--- src/rtl/uart_tx_ctrl.sv ---
// rtl/uart_tx_ctrl.sv - UART transmit sequencer producing data/parity bits and 4:1 line-mux selects
// Optional parity state enabled by defining UART_TX_PARITY_EN.
module uart_tx_ctrl #(
    parameter int unsigned CLKS_PER_BIT = 5208,
    parameter bit          PARITY_ODD   = 1'b0
) (
    input  logic       Clk,
    input  logic       Rst,
    input  logic       Tx_start,
    input  logic [7:0] Tx_data,
    output logic       Tx_busy,
    output logic       Tx_done,
    output logic       Data_Bit,
    output logic       Parity_Bit,
    output logic       S0,
    output logic       S1
);

`ifdef UART_TX_PARITY_EN
    localparam bit PARITY_EN = 1'b1;
`else
    localparam bit PARITY_EN = 1'b0;
`endif

    localparam logic [15:0] BAUD_LAST = 16'(CLKS_PER_BIT - 1);

    typedef enum logic [2:0] {
        ST_IDLE,
        ST_START,
        ST_DATA,
        ST_PARITY,
        ST_STOP
    } state_t;

    state_t      state;
    state_t      state_nxt;
    logic [15:0] baud_cnt;
    logic [2:0]  bit_cnt;
    logic [7:0]  shift_reg;
    logic        parity_q;
    logic        bit_end;

    assign bit_end    = (baud_cnt == BAUD_LAST);
    assign Data_Bit   = shift_reg[0];
    assign Parity_Bit = parity_q;

    // Selects and status decode purely from the registered state so the line never glitches.
    always_comb begin
        state_nxt = state;
        {S0, S1}  = 2'b11;
        Tx_busy   = 1'b1;
        Tx_done   = 1'b0;
        case (state)
            ST_IDLE: begin
                Tx_busy = 1'b0;
                if (Tx_start) state_nxt = ST_START;
            end
            ST_START: begin
                {S0, S1} = 2'b00;
                if (bit_end) state_nxt = ST_DATA;
            end
            ST_DATA: begin
                {S0, S1} = 2'b01;
                if (bit_end && (bit_cnt == 3'd7)) state_nxt = PARITY_EN ? ST_PARITY : ST_STOP;
            end
            ST_PARITY: begin
                {S0, S1} = 2'b10;
                if (bit_end) state_nxt = ST_STOP;
            end
            ST_STOP: begin
                Tx_done = bit_end;
                if (bit_end) state_nxt = ST_IDLE;
            end
            default: begin
                Tx_busy   = 1'b0;
                state_nxt = ST_IDLE;
            end
        endcase
    end

    // Every state entry coincides with bit_end or leaving IDLE, so both clear the baud counter.
    always_ff @(posedge Clk) begin
        if (Rst) begin
            state     <= ST_IDLE;
            baud_cnt  <= '0;
            bit_cnt   <= '0;
            shift_reg <= '0;
            parity_q  <= 1'b0;
        end else begin
            state <= state_nxt;
            if ((state == ST_IDLE) || bit_end) begin
                baud_cnt <= '0;
            end else begin
                baud_cnt <= baud_cnt + 16'd1;
            end
            if (state == ST_DATA) begin
                if (bit_end) begin
                    bit_cnt   <= bit_cnt + 3'd1;
                    shift_reg <= {1'b0, shift_reg[7:1]};
                end
            end else begin
                bit_cnt <= '0;
                if ((state == ST_IDLE) && Tx_start) begin
                    shift_reg <= Tx_data;
                    parity_q  <= PARITY_EN & ((^Tx_data) ^ PARITY_ODD);
                end
            end
        end
    end

endmodule
--- config.mk ---
export PLATFORM = ihp-sg13g2
export DESIGN_NAME = uart_tx_ctrl
export DESIGN_NICKNAME = d
export VERILOG_FILES = /design/src/rtl/uart_tx_ctrl.sv
export SDC_FILE = /design/constraint.sdc
export NUM_CORES = 1
export LEC_CHECK = 0
export ABC_AREA = 1
export BUFFER_PORTS_ARGS = -buffer_cell sg13g2_buf_2
export CORE_MARGIN = 18
export CORE_UTILIZATION = 44
export DETAILED_ROUTE_END_ITERATION = 12
export GPL_TIMING_DRIVEN = 0
export SLEW_MARGIN = 25
export SYNTH_ARGS = -nofsm -noshare
export SYNTH_HDL_FRONTEND = slang
export SYNTH_SLANG_ARGS = --single-unit
export TNS_END_PERCENT = 100
--- constraint.sdc ---
create_clock -name Clk -period 2.1 [get_ports Clk]
set_clock_uncertainty 0.15 [all_clocks]
set_input_delay 0.21 -clock Clk [delete_from_list [all_inputs] [get_ports Clk]]
set_output_delay 0.21 -clock Clk [all_outputs]
set_load 0.1 [all_outputs]
# Word level (Yosys, flattened, before mapping)
# Cells that the tools add are included.
dict set report word_totals {
  register_bits 30
  output_inout_bits 6
}
dict set report op_classes {
  n_reduce_logical 12
  n_eq_ne 12
  bitwise 1
  add_sub_neg 2
  mux 13
}
# op n
set ops {}
lappend ops {{8-bit 2-to-1 mux} 3}
lappend ops {{16-bit by 1-bit adder with 16-bit output (second input constant)} 1}
lappend ops {{16-bit by 13-bit equality test with 1-bit output (second input constant)} 1}
lappend ops {{3-bit 2-to-1 mux} 5}
lappend ops {{3-bit one-hot mux with 5 select lines} 1}
lappend ops {{2-bit inequality test (second input constant)} 6}
lappend ops {{2-bit OR reduction} 4}
lappend ops {{3-bit by 2-bit equality test with 1-bit output (second input constant)} 2}
lappend ops {{3-bit equality test (second input constant)} 2}
lappend ops {{5-bit AND reduction} 1}
lappend ops {{1-bit 2-to-1 mux} 4}
lappend ops {{4-bit OR reduction} 1}
lappend ops {{3-bit by 1-bit adder with 3-bit output (second input constant)} 1}
lappend ops {{3-bit by 1-bit equality test with 1-bit output (second input constant)} 1}
lappend ops {{3-bit zero test} 1}
lappend ops {{1-bit logical AND} 2}
lappend ops {{2-bit AND reduction} 1}
lappend ops {{2-bit nonzero test} 1}
lappend ops {{1-bit logical OR} 1}
lappend ops {{1-bit inverter} 1}

# Logic depth before layout (Yosys ltp)
# Gate-level depths: netlist (run 1).
dict set report depth {
  ltp_word 4
  depth_mapped 11
}

# Worst setup path before layout (run 1)
# No wires, ideal clock.
dict set report synth_timing {
  kind {reg-to-output}
  from {reg baud_cnt[0]}
  to {out Tx_done}
  stages_incl_launch_ff 7
  path_slack_ns -0.107
  t_required_ns 1.740
  arrival_time_ns 1.847
  cell_sequence {dfrbpq_1 -> nand2_2 -> inv_1 -> nand2_1 -> nor2_1 -> nand3_1 -> nor4_1}
}
dict set report synth_between {
  elab_chain_len 2
}
# item line
set synth_lines {}
lappend synth_lines {{start, declared} 37} ;# logic [15:0] baud_cnt;
lappend synth_lines {{start signal, assigned} 94} ;# baud_cnt <= baud_cnt + 16'd1;
lappend synth_lines {{16-bit by 13-bit equality test with 1-bit output} 43} ;# assign bit_end = (baud_cnt == BAUD_LAST);
lappend synth_lines {{1-bit 2-to-1 mux} 53} ;# case (state)
lappend synth_lines {{end, declared} 12} ;# output logic Tx_done,
# No other way between the ends.

# Final worst setup path (run 1)
dict set report layout_timing {
  from {reg state[2]}
  to {out S0}
}
dict set report layout_between {
  elab_chain_len 3
  word_cells_on_any_way 4
  cone_classes {eq/ne: 2; mux: 1; reduce/logical: 1}
}
# item line
set layout_lines {}
lappend layout_lines {{start, declared} 35} ;# state_t state;
lappend layout_lines {{start signal, assigned} 90} ;# state <= state_nxt;
lappend layout_lines {{3-bit by 2-bit equality test with 1-bit output / 3-bit by 1-bit equality test with 1-bit output (equally long branches)} 53}
lappend layout_lines {{2-bit OR reduction (no line) (*)} --}
lappend layout_lines {{1-bit 2-to-1 mux (*)} 53}
lappend layout_lines {{end, declared} 15} ;# output logic S0,
# Mark *: on every way between the ends. The rest lies on a longest branch, timed or not.

==> results of run 1 <==
[layer usage]
layer | wire [µm] | up-vias | share of wire (%)
Metal1 | - | 688 | -
Metal2 | 2560 | 521 | 59
Metal3 | 1710 | 16 | 39
Metal4 | 65 | 0 | 1.5
Metal5 | 0 | - | 0
[through the flow]
step | hold slack (ns) | setup WS (ns)
2_1_floorplan | 0.108 | 0.408
3_3_place_gp | 0.123 | 0.453
3_5_place_dp | 0.123 | 0.307
4_1_cts | 0.0308 | 0.261
5_1_grt | 0.0381 | 0.0436
6_report | 0.0441 | 0.261
[final timing paths]
path | from | slack [ns] | endpoint
worst max-delay path | state[2] | 0.26 | S0
worst min-delay path | Tx_data[7] | 0.04 | shift_reg[7]
worst max register to register | baud_cnt[0] | 0.31 | baud_cnt[9]
worst min register to register | baud_cnt[0] | 0.13 | baud_cnt[0]
[logic make-up (layout without fill, tap and decap cells)]
group | after synthesis | after routing
XOR/XNOR | 1 | 1
buffers and inverters | 29 | 60
AO/OA/AOI/OAI | 35 | 35
other | 2 | 31
flip-flops | 30 | 30
AND/OR/NAND/NOR | 80 | 80
[worst min-delay path, cell delays in order]
cell and delay (ns):
buf_2 0.06, a22oi_1 0.07, nor2_1 0.04
[layout make-up]
cell class | count | area share, %
Multi-Input combinational cell | 116 | 32.5
Clock buffer | 9 | 4.04
Clock inverter | 2 | 0.336
Inverter | 25 | 4.20
Timing Repair Buffer | 20 | 5.61
Sequential cell | 30 | 45.4
Buffer | 4 | 0.953
Tie cell | 31 | 6.95
[timing repair]
action,4_1_cts,5_1_grt
hold buffers,1,0
setup buffers,0,0
endpoints found under the hold margin,2,0
[layout by cell type (no fill, tap or decap), types with 2 or more instances in the layout]
master     n
buf_4      9
nand4_1    3
o21ai_1   11
nor2b_1   11
nor3_1    13
inv_1     27
nand2_1   16
dfrbpq_1  30
nor3_2     3
a22oi_1    2
buf_1      7
a21oi_1   21
nand3_1    3
buf_2     16
nor2_1    23
nand2_2    2
tiehi     30
[report_power, final]
part	total (mW)	internal [mW]	switching, mW
registers	0.917	0.881	0.0365
logic	0.503	0.129	0.374
clock network	0.293	0.159	0.133
==> impl_metrics.py, run 1 <==
metrics = {
    "global_routing": {
        "track_usage_pct": 5.39,
        "grt_pass1_wl_um": 7420,
        "antenna_found_initial": 0,
        "grt.overflow.total": 0,
        "first_global_vias": 1286,
        "grt-busiest-layer": "Metal2",
        "metal2_usage_pct": 14.6,
        "grt_max_degree": 9,
        "use_metal3_pct": 7.73,
        "grt_util_metal4_pct": 0.0746,
    },
    "worst_setup_path": {
        "crit_fanout": 8,
        "critPathMaxStageDelay_ns": 0.28,
        "path_cells": "inv_1 -> nand2_1 -> nor2_1 -> buf_1 -> buf_1 -> nor2_1 -> buf_2",
        "cp_top_family": "buffers and inverters",
        "critPathCaptureType": "output pin",
        "slowest_stage": "nor2_1",
        "crit_cells": 7,
        "rr_worst_depth": 11,
        "worst-setup-path-type": "flip-flop to output pin",
        "required_ns": 1.74,
        "start_kind": "flip-flop",
        "cp_num_buf_inv": 4,
        "arrival_ns": 1.48,
    },
    "sta": {
        "slew_violations": 0,
        "hold_viol": 0,
        "drv_fanout": 0,
        "rsz0062_at_grt": "no",
        "setup_viol": 0,
        "slew_headroom_pct": 83.0,
        "fin_crit_ns": 1.84,
        "period_share_pct": 87.6,
        "worstMarginPinSlew_ns": 0.427,
        "setup_tns_ns": 0,
        "fmax_ghz": 0.544,
    },
    "route": {
        "num_vias": 1225,
        "drt_wl_total_um": 4330,
        "wl_per_cell_um": 18.3,
        "antenna_left": 0,
        "drtIter0Drc": 60,
        "viasPerCell": 5.17,
        "remaining_drc_errors": 0,
        "first_pass_iters": 4,
    },
    "logic_synthesis": {
        "synth_top_flop_cell": "dfrbpq_1",
        "synth_xor_area_share_pct": 0.539,
        "yosysMostFrequentCell": "dfrbpq_1",
        "ys_ff_latch": 30,
        "yosysSeqAreaShare_pct": 54.6,
        "synth_comb_area_leader": "simple AND/OR/NAND/NOR gates",
        "ys_top_cells_by_area": "dfrbpq_1 55%, a21oi_1 7.1%, nor2_1 6.2%",
        "netlist_instances": 177,
        "synth_area_leader_cell": "dfrbpq_1",
        "postSynthAreaPerCell_um2": 15.2,
        "yosysTopAreaCellShare_pct": 54.6,
        "yosysWarnings": 1,
        "synth_compound_gate_area_share_pct": 12.1,
        "netlist_area_mm2": 0.00269,
        "synth_cell_types": 24,
        "ys_top_cells_by_count": "30 x dfrbpq_1, 25 x inv_1, 23 x nor2_1, 21 x a21oi_1, 16 x nand2_1",
        "yosys.area_share.simple_pct": 26.1,
        "synthMuxAreaShare_pct": 0,
    },
    "clocking": {
        "cts-root-buf": "buf_4",
        "cts_tree": "done",
        "clkTransAtPathRegs_ns": 0.04,
        "clock_path_buffers": 2,
        "cts_resized": 0,
        "cts.sinks": 30,
        "clk_latency_ns": 0.22,
        "cts_buffers": 9,
        "h-tree-depth": 3,
    },
    "cells_and_area": {
        "drive_gt1_share_pct": 13.9,
        "design_area_mm2": 0.00324,
        "n_fill_cell": 343,
        "area_growth_pct": 20.2,
        "register_area_mm2": 0.00147,
        "multi_input_area_mm2": 0.00105,
        "nets": 248,
        "antenna_cells": 0,
        "utilization_pct": 55.1,
        "largest_register_ffs": 16,
        "fin_cells": 237,
    },
    "placed_design": {
        "port-buffer-count": 15,
        "gp_routability_congestion": 0.509,
        "dp.cells": 225,
        "place_hpwl_um": 3390,
        "dpl_cell_area_mm2": 0.00308,
    },
    "power": {
        "peakVddDrop_uv": 6070,
        "power.density_cell_area_mw_per_mm2": 529,
        "fin_total_pwr_mw": 1.71,
        "p_leak_nw": 174,
    },
    "floorplanning": {
        "n_tap_cell": 0,
        "start_util_pct": 45.8,
        "die_h_um": 114,
        "core_mm2": 0.00588,
        "row_count": 20,
        "chipWidth_um": 114,
        "dieArea_mm2": 0.0130,
        "ios": 17,
    },
    "run": {
        "cap_violations": 0,
    },
    "min_path": {
        "hold_class": "input pin to flip-flop",
        "hold_depth": 3,
    },
    "run_status": {
        "status": "finished clean",
    },
}
Note: power is estimated with default switching activity, not from simulation.
==> run 2, diff against run 1 <==
--- a/config.mk
+++ b/config.mk
@@ -11,6 +11,8 @@
 export CORE_UTILIZATION = 44
 export DETAILED_ROUTE_END_ITERATION = 12
 export GPL_TIMING_DRIVEN = 0
+export PLACE_DENSITY_LB_ADDON = 0.15
+export REMOVE_ABC_BUFFERS = 1
 export SLEW_MARGIN = 25
 export SYNTH_ARGS = -nofsm -noshare
 export SYNTH_HDL_FRONTEND = slang
==> impl_metrics.py, run 2 (synthesis results as in run 1) <==
metrics = {
    "sta": {
        "worst_hold_slack_ns": 0.0374,
        "slew_headroom_pct": 84.2,
        "hold_viol": 0,
        "rsz0062_at_grt": "no",
        "fmax_ghz": 0.574,
        "setup_viol": 0,
        "setup_tns_ns": 0,
        "drv_fanout": 0,
        "period_share_pct": 82.9,
        "worstMarginPinSlew_ns": 0.396,
        "slew_violations": 0,
        "setup_slack_ns": 0.359,
        "fin_crit_ns": 1.74,
    },
    "clocking": {
        "clkTransAtPathRegs_ns": 0.04,
        "hold_buffers": 1,
        "cts-root-buf": "buf_4",
        "cts_resized": 0,
        "clk_latency_ns": 0.22,
        "cts_tree": "done",
        "cts_buffers": 9,
        "h-tree-depth": 3,
        "clock_path_buffers": 2,
        "cts_setup_buffers": 0,
        "cts.sinks": 30,
    },
    "floorplanning": {
        "die_h_um": 114,
        "dieArea_mm2": 0.0130,
        "ios": 17,
        "row_count": 20,
        "chipWidth_um": 114,
        "core_mm2": 0.00588,
        "n_tap_cell": 0,
        "start_util_pct": 45.8,
    },
    "route": {
        "remaining_drc_errors": 0,
        "viasPerCell": 5.22,
        "wl_per_cell_um": 17.1,
        "antenna_left": 0,
        "first_pass_iters": 4,
        "drt_wl_total_um": 4040,
        "drtIter0Drc": 72,
        "num_vias": 1233,
    },
    "cells_and_area": {
        "layout_common_cells": "30 x dfrbpq_1, 30 x tiehi, 27 x inv_1",
        "nets": 247,
        "area_growth_pct": 19.5,
        "antenna_cells": 0,
        "utilization_pct": 54.7,
        "drive_gt1_share_pct": 13.1,
        "design_area_mm2": 0.00322,
        "largest_register_ffs": 16,
    },
    "run": {
        "cap_violations": 0,
    },
    "global_routing": {
        "grt.overflow.total": 0,
        "grt_max_degree": 9,
        "grt_pass1_wl_um": 6810,
        "first_global_vias": 1223,
        "track_usage_pct": 4.87,
        "antenna_found_initial": 0,
    },
    "power": {
        "power.density_cell_area_mw_per_mm2": 530,
        "p_leak_nw": 178,
        "peakVddDrop_uv": 2640,
    },
    "worst_setup_path": {
        "arrival_ns": 1.69,
        "crit_fanout": 8,
        "required_ns": 2.05,
        "critPathCaptureType": "flip-flop",
        "start_kind": "flip-flop",
        "worst-setup-path-type": "flip-flop to flip-flop",
    },
    "placed_design": {
        "place_hpwl_um": 3130,
        "dp_slack_ns": 0.361,
        "port-buffer-count": 15,
        "gp_routability_congestion": 0.487,
        "dpl_cell_area_mm2": 0.00306,
    },
    "run_status": {
        "status": "finished clean",
    },
    "min_path": {
        "hold_class": "input pin to flip-flop",
    },
}
run 2: final cells by class:
| class | instances | area [µm²] |
|---|---|---|
| clock buffers | 9 | 131 |
| clock inverters | 2 | 10.9 |
| fillers | 339 | 2660 |
| inverters | 25 | 136 |
| multi-input cells | 116 | 1040 |
| flip-flops and latches | 30 | 1470 |
| tie cells | 31 | 225 |
| repair buffers | 23 | 203 |
run 2: worst paths after layout:
kind	end	slack (ns)	cells past startpoint	from
worst max-delay path	shift_reg[2]	0.36	12	baud_cnt[0]
worst min-delay path	shift_reg[7]	0.04	3	Tx_data[7]
worst max register to register	shift_reg[2]	0.36	12	baud_cnt[0]
worst min register to register	baud_cnt[0]	0.14	1	baud_cnt[0]
run 2: worst max-delay path, cell delays in order, from the launching register on:
cell and delay, ns:
dfrbpq_1 0.20, nand2_2 0.07, inv_1 0.05, nand2_1 0.08
nor2_1 0.10, nand3_1 0.19, inv_1 0.13, a21oi_1 0.11
inv_1 0.04, buf_1 0.13, buf_1 0.19, o21ai_1 0.10
a21oi_1 0.07
run 2: stage by stage:
step | power [mW] | std cells
after floorplan | 1.29 | 202
after global routing | 1.79 | 236
after detailed placement | 1.42 | 224
after CTS | 1.71 | 236
final | 1.70 | 236
after global placement | 1.38 | 217
run 2: where the power goes:
group | internal (mW) | switching, mW | total (mW)
Combinational | 0.127 | 0.365 | 0.491
Clock | 0.159 | 0.136 | 0.295
Sequential | 0.881 | 0.0368 | 0.918
run 2: per-layer routing:
| layer | track usage [%] | routed length, µm | vias to the layer above |
|---|---|---|---|
| Metal1 | - | - | 691 |
| Metal2 | 12.9 | 2360 | 522 |
| Metal3 | 7.22 | 1610 | 20 |
| Metal4 | 0 | 75 | 0 |
| Metal5 | 0 | 0 | - |
==> run 3, diff against run 2 <==
==> constraint.sdc (replaced) <==
create_clock -name Clk -period 1.45 [get_ports Clk]
set_clock_uncertainty 0.15 [all_clocks]
set_input_delay 0.145 -clock Clk [delete_from_list [all_inputs] [get_ports Clk]]
set_output_delay 0.145 -clock Clk [all_outputs]
set_load 0.1 [all_outputs]
==> impl_metrics.py, run 3 (synthesis results as in run 1) <==
metrics = {
    "clocking": {
        "clkTransAtPathRegs_ns": 0.04,
        "cts_buffers": 9,
        "h-tree-depth": 3,
        "clk_latency_ns": 0.22,
        "cts-root-buf": "buf_4",
        "cts_tree": "done",
        "cts.sinks": 30,
        "clock_path_buffers": 2,
    },
    "floorplanning": {
        "row_count": 20,
        "core_mm2": 0.00588,
        "dieArea_mm2": 0.0130,
        "start_util_pct": 45.8,
        "die_h_um": 114,
        "n_tap_cell": 0,
        "chipWidth_um": 114,
        "ios": 17,
    },
    "min_path": {
        "hold_depth": 4,
        "hold_class": "input pin to flip-flop",
        "worstHoldStart": "Tx_data[0]",
        "hold_end": "shift_reg[0]",
    },
    "worst_setup_path": {
        "worstReg2RegStart": "baud_cnt[0]",
        "rr_worst_depth": 10,
        "start_kind": "flip-flop",
        "critPathCaptureType": "flip-flop",
        "required_ns": 1.40,
        "arrival_ns": 1.50,
        "worst-setup-path-type": "flip-flop to flip-flop",
        "r2r_slack_ns": -0.10,
        "crit_fanout": 4,
        "reg2reg_to": "baud_cnt[15]",
    },
    "sta": {
        "worst_hold_slack_ns": 0.0295,
        "drv_fanout": 0,
        "period_share_pct": 107,
        "slew_headroom_pct": 91.0,
        "fin_crit_ns": 1.55,
        "rsz0062_at_grt": "yes",
        "setup_viol": 9,
        "hold_viol": 0,
        "setup_slack_ns": -0.103,
        "fmax_ghz": 0.644,
        "worstMarginPinSlew_ns": 0.225,
        "slew_violations": 0,
        "setup_tns_ns": -0.517,
    },
    "run_status": {
        "status": "finished, violations left",
        "violations": "negative setup slack",
    },
    "cells_and_area": {
        "antenna_cells": 0,
        "n_fill_cell": 303,
        "nets": 272,
        "layout_common_cells": "30 x tiehi, 27 x dfrbpq_1",
        "area_growth_pct": 36.3,
        "utilization_pct": 62.4,
        "register_area_mm2": 0.00148,
        "layout_commonest_cell": "tiehi",
        "multi_input_area_mm2": 0.00114,
        "drive_gt1_share_pct": 27.2,
        "largest_register_ffs": 16,
        "fin_cells": 261,
        "design_area_mm2": 0.00367,
    },
    "placed_design": {
        "place_hpwl_um": 3130,
        "dp_slack_ns": -0.289,
        "port-buffer-count": 15,
        "gp_routability_congestion": 0.487,
        "dp.cells": 224,
        "dpl_cell_area_mm2": 0.00306,
    },
    "route": {
        "drt_wl_total_um": 4650,
        "drtIter0Drc": 50,
        "wl_per_cell_um": 17.8,
        "num_vias": 1385,
        "first_pass_iters": 4,
        "antenna_left": 0,
        "remaining_drc_errors": 0,
        "viasPerCell": 5.31,
    },
    "power": {
        "peakVddDrop_uv": 4020,
        "power.density_cell_area_mw_per_mm2": 733,
        "fin_total_pwr_mw": 2.69,
        "p_leak_nw": 160,
    },
    "global_routing": {
        "grt_pass1_wl_um": 7470,
        "first_global_vias": 1321,
        "grt.overflow.total": 0,
        "grt_max_degree": 9,
        "antenna_found_initial": 0,
        "track_usage_pct": 5.32,
    },
    "run": {
        "cap_violations": 0,
    },
}
-- run 3: cell types whose count changed in the layout (fill, tap and decap cells not counted), moves of 3 or more --
cell,previous run,this run
nor3_2,3,9
nand2_2,2,5
nand2_1,16,13
buf_1,7,19
dfrbpq_2,0,3
dfrbpq_1,30,27
nor3_1,13,7
nor2_2,0,4
nor2_1,23,19
buf_2,15,18
buf_8,0,7
inv_2,0,6
inv_1,27,19
-- run 3: layout make-up --
| class | count | share of cell area [%] |
|---|---|---|
| flip-flops and latches | 30 | 40.2 |
| tie cells | 31 | 6.13 |
| inverters | 25 | 4.30 |
| clock inverters | 2 | 0.297 |
| multi-input cells | 116 | 31.1 |
| repair buffers | 48 | 14.4 |
| clock buffers | 9 | 3.56 |
-- run 3: how the worst max path moves through the flow --
stage,slack [ns],to,cells past startpoint,start
final,-0.10,baud_cnt[15],10,baud_cnt[0]
after global routing,-0.25,baud_cnt[15],10,baud_cnt[0]
after CTS,-0.12,baud_cnt[15],10,baud_cnt[1]
after detailed placement,-0.29,shift_reg[2],12,baud_cnt[0]
after global placement,-0.26,shift_reg[4],7,state[2]
after floorplan,-0.69,Tx_done,6,baud_cnt[0]
-- run 3: power breakdown --
group	internal (mW)	switching [mW]
Combinational	0.327	0.597
Clock	0.230	0.201
Sequential	1.28	0.0564
Total	1.84	0.854
-- run 3: worst max-delay path: stages (launching register included) --
cell and delay [ns]:
dfrbpq_2 0.20, nand2_2 0.07, nor3_2 0.14, nand4_1 0.12
buf_2 0.11, nor3_2 0.09, nand4_1 0.15, nor3_2 0.18
nand2_2 0.10, nand2b_2 0.03, nor2b_2 0.09
-- run 3: repair_timing --
item | in CTS | in global routing
hold endpoints to repair | 2 | 0
setup buffers | 15 | 13
pin swaps | 9 | 16
gates resized for setup | 24 | 28
endpoints found under the setup margin | 22 | 28
hold buffers | 3 | 0
-- run 3: metal layers --
| layer | vias to the layer above | wire, µm | GRT usage (%) |
|---|---|---|---|
| Metal4 | 0 | 170 | 0 |
| Metal3 | 42 | 1760 | 7.65 |
| Metal5 | - | 0 | 0 |
| Metal1 | 742 | - | - |
| Metal2 | 601 | 2720 | 14.4 |
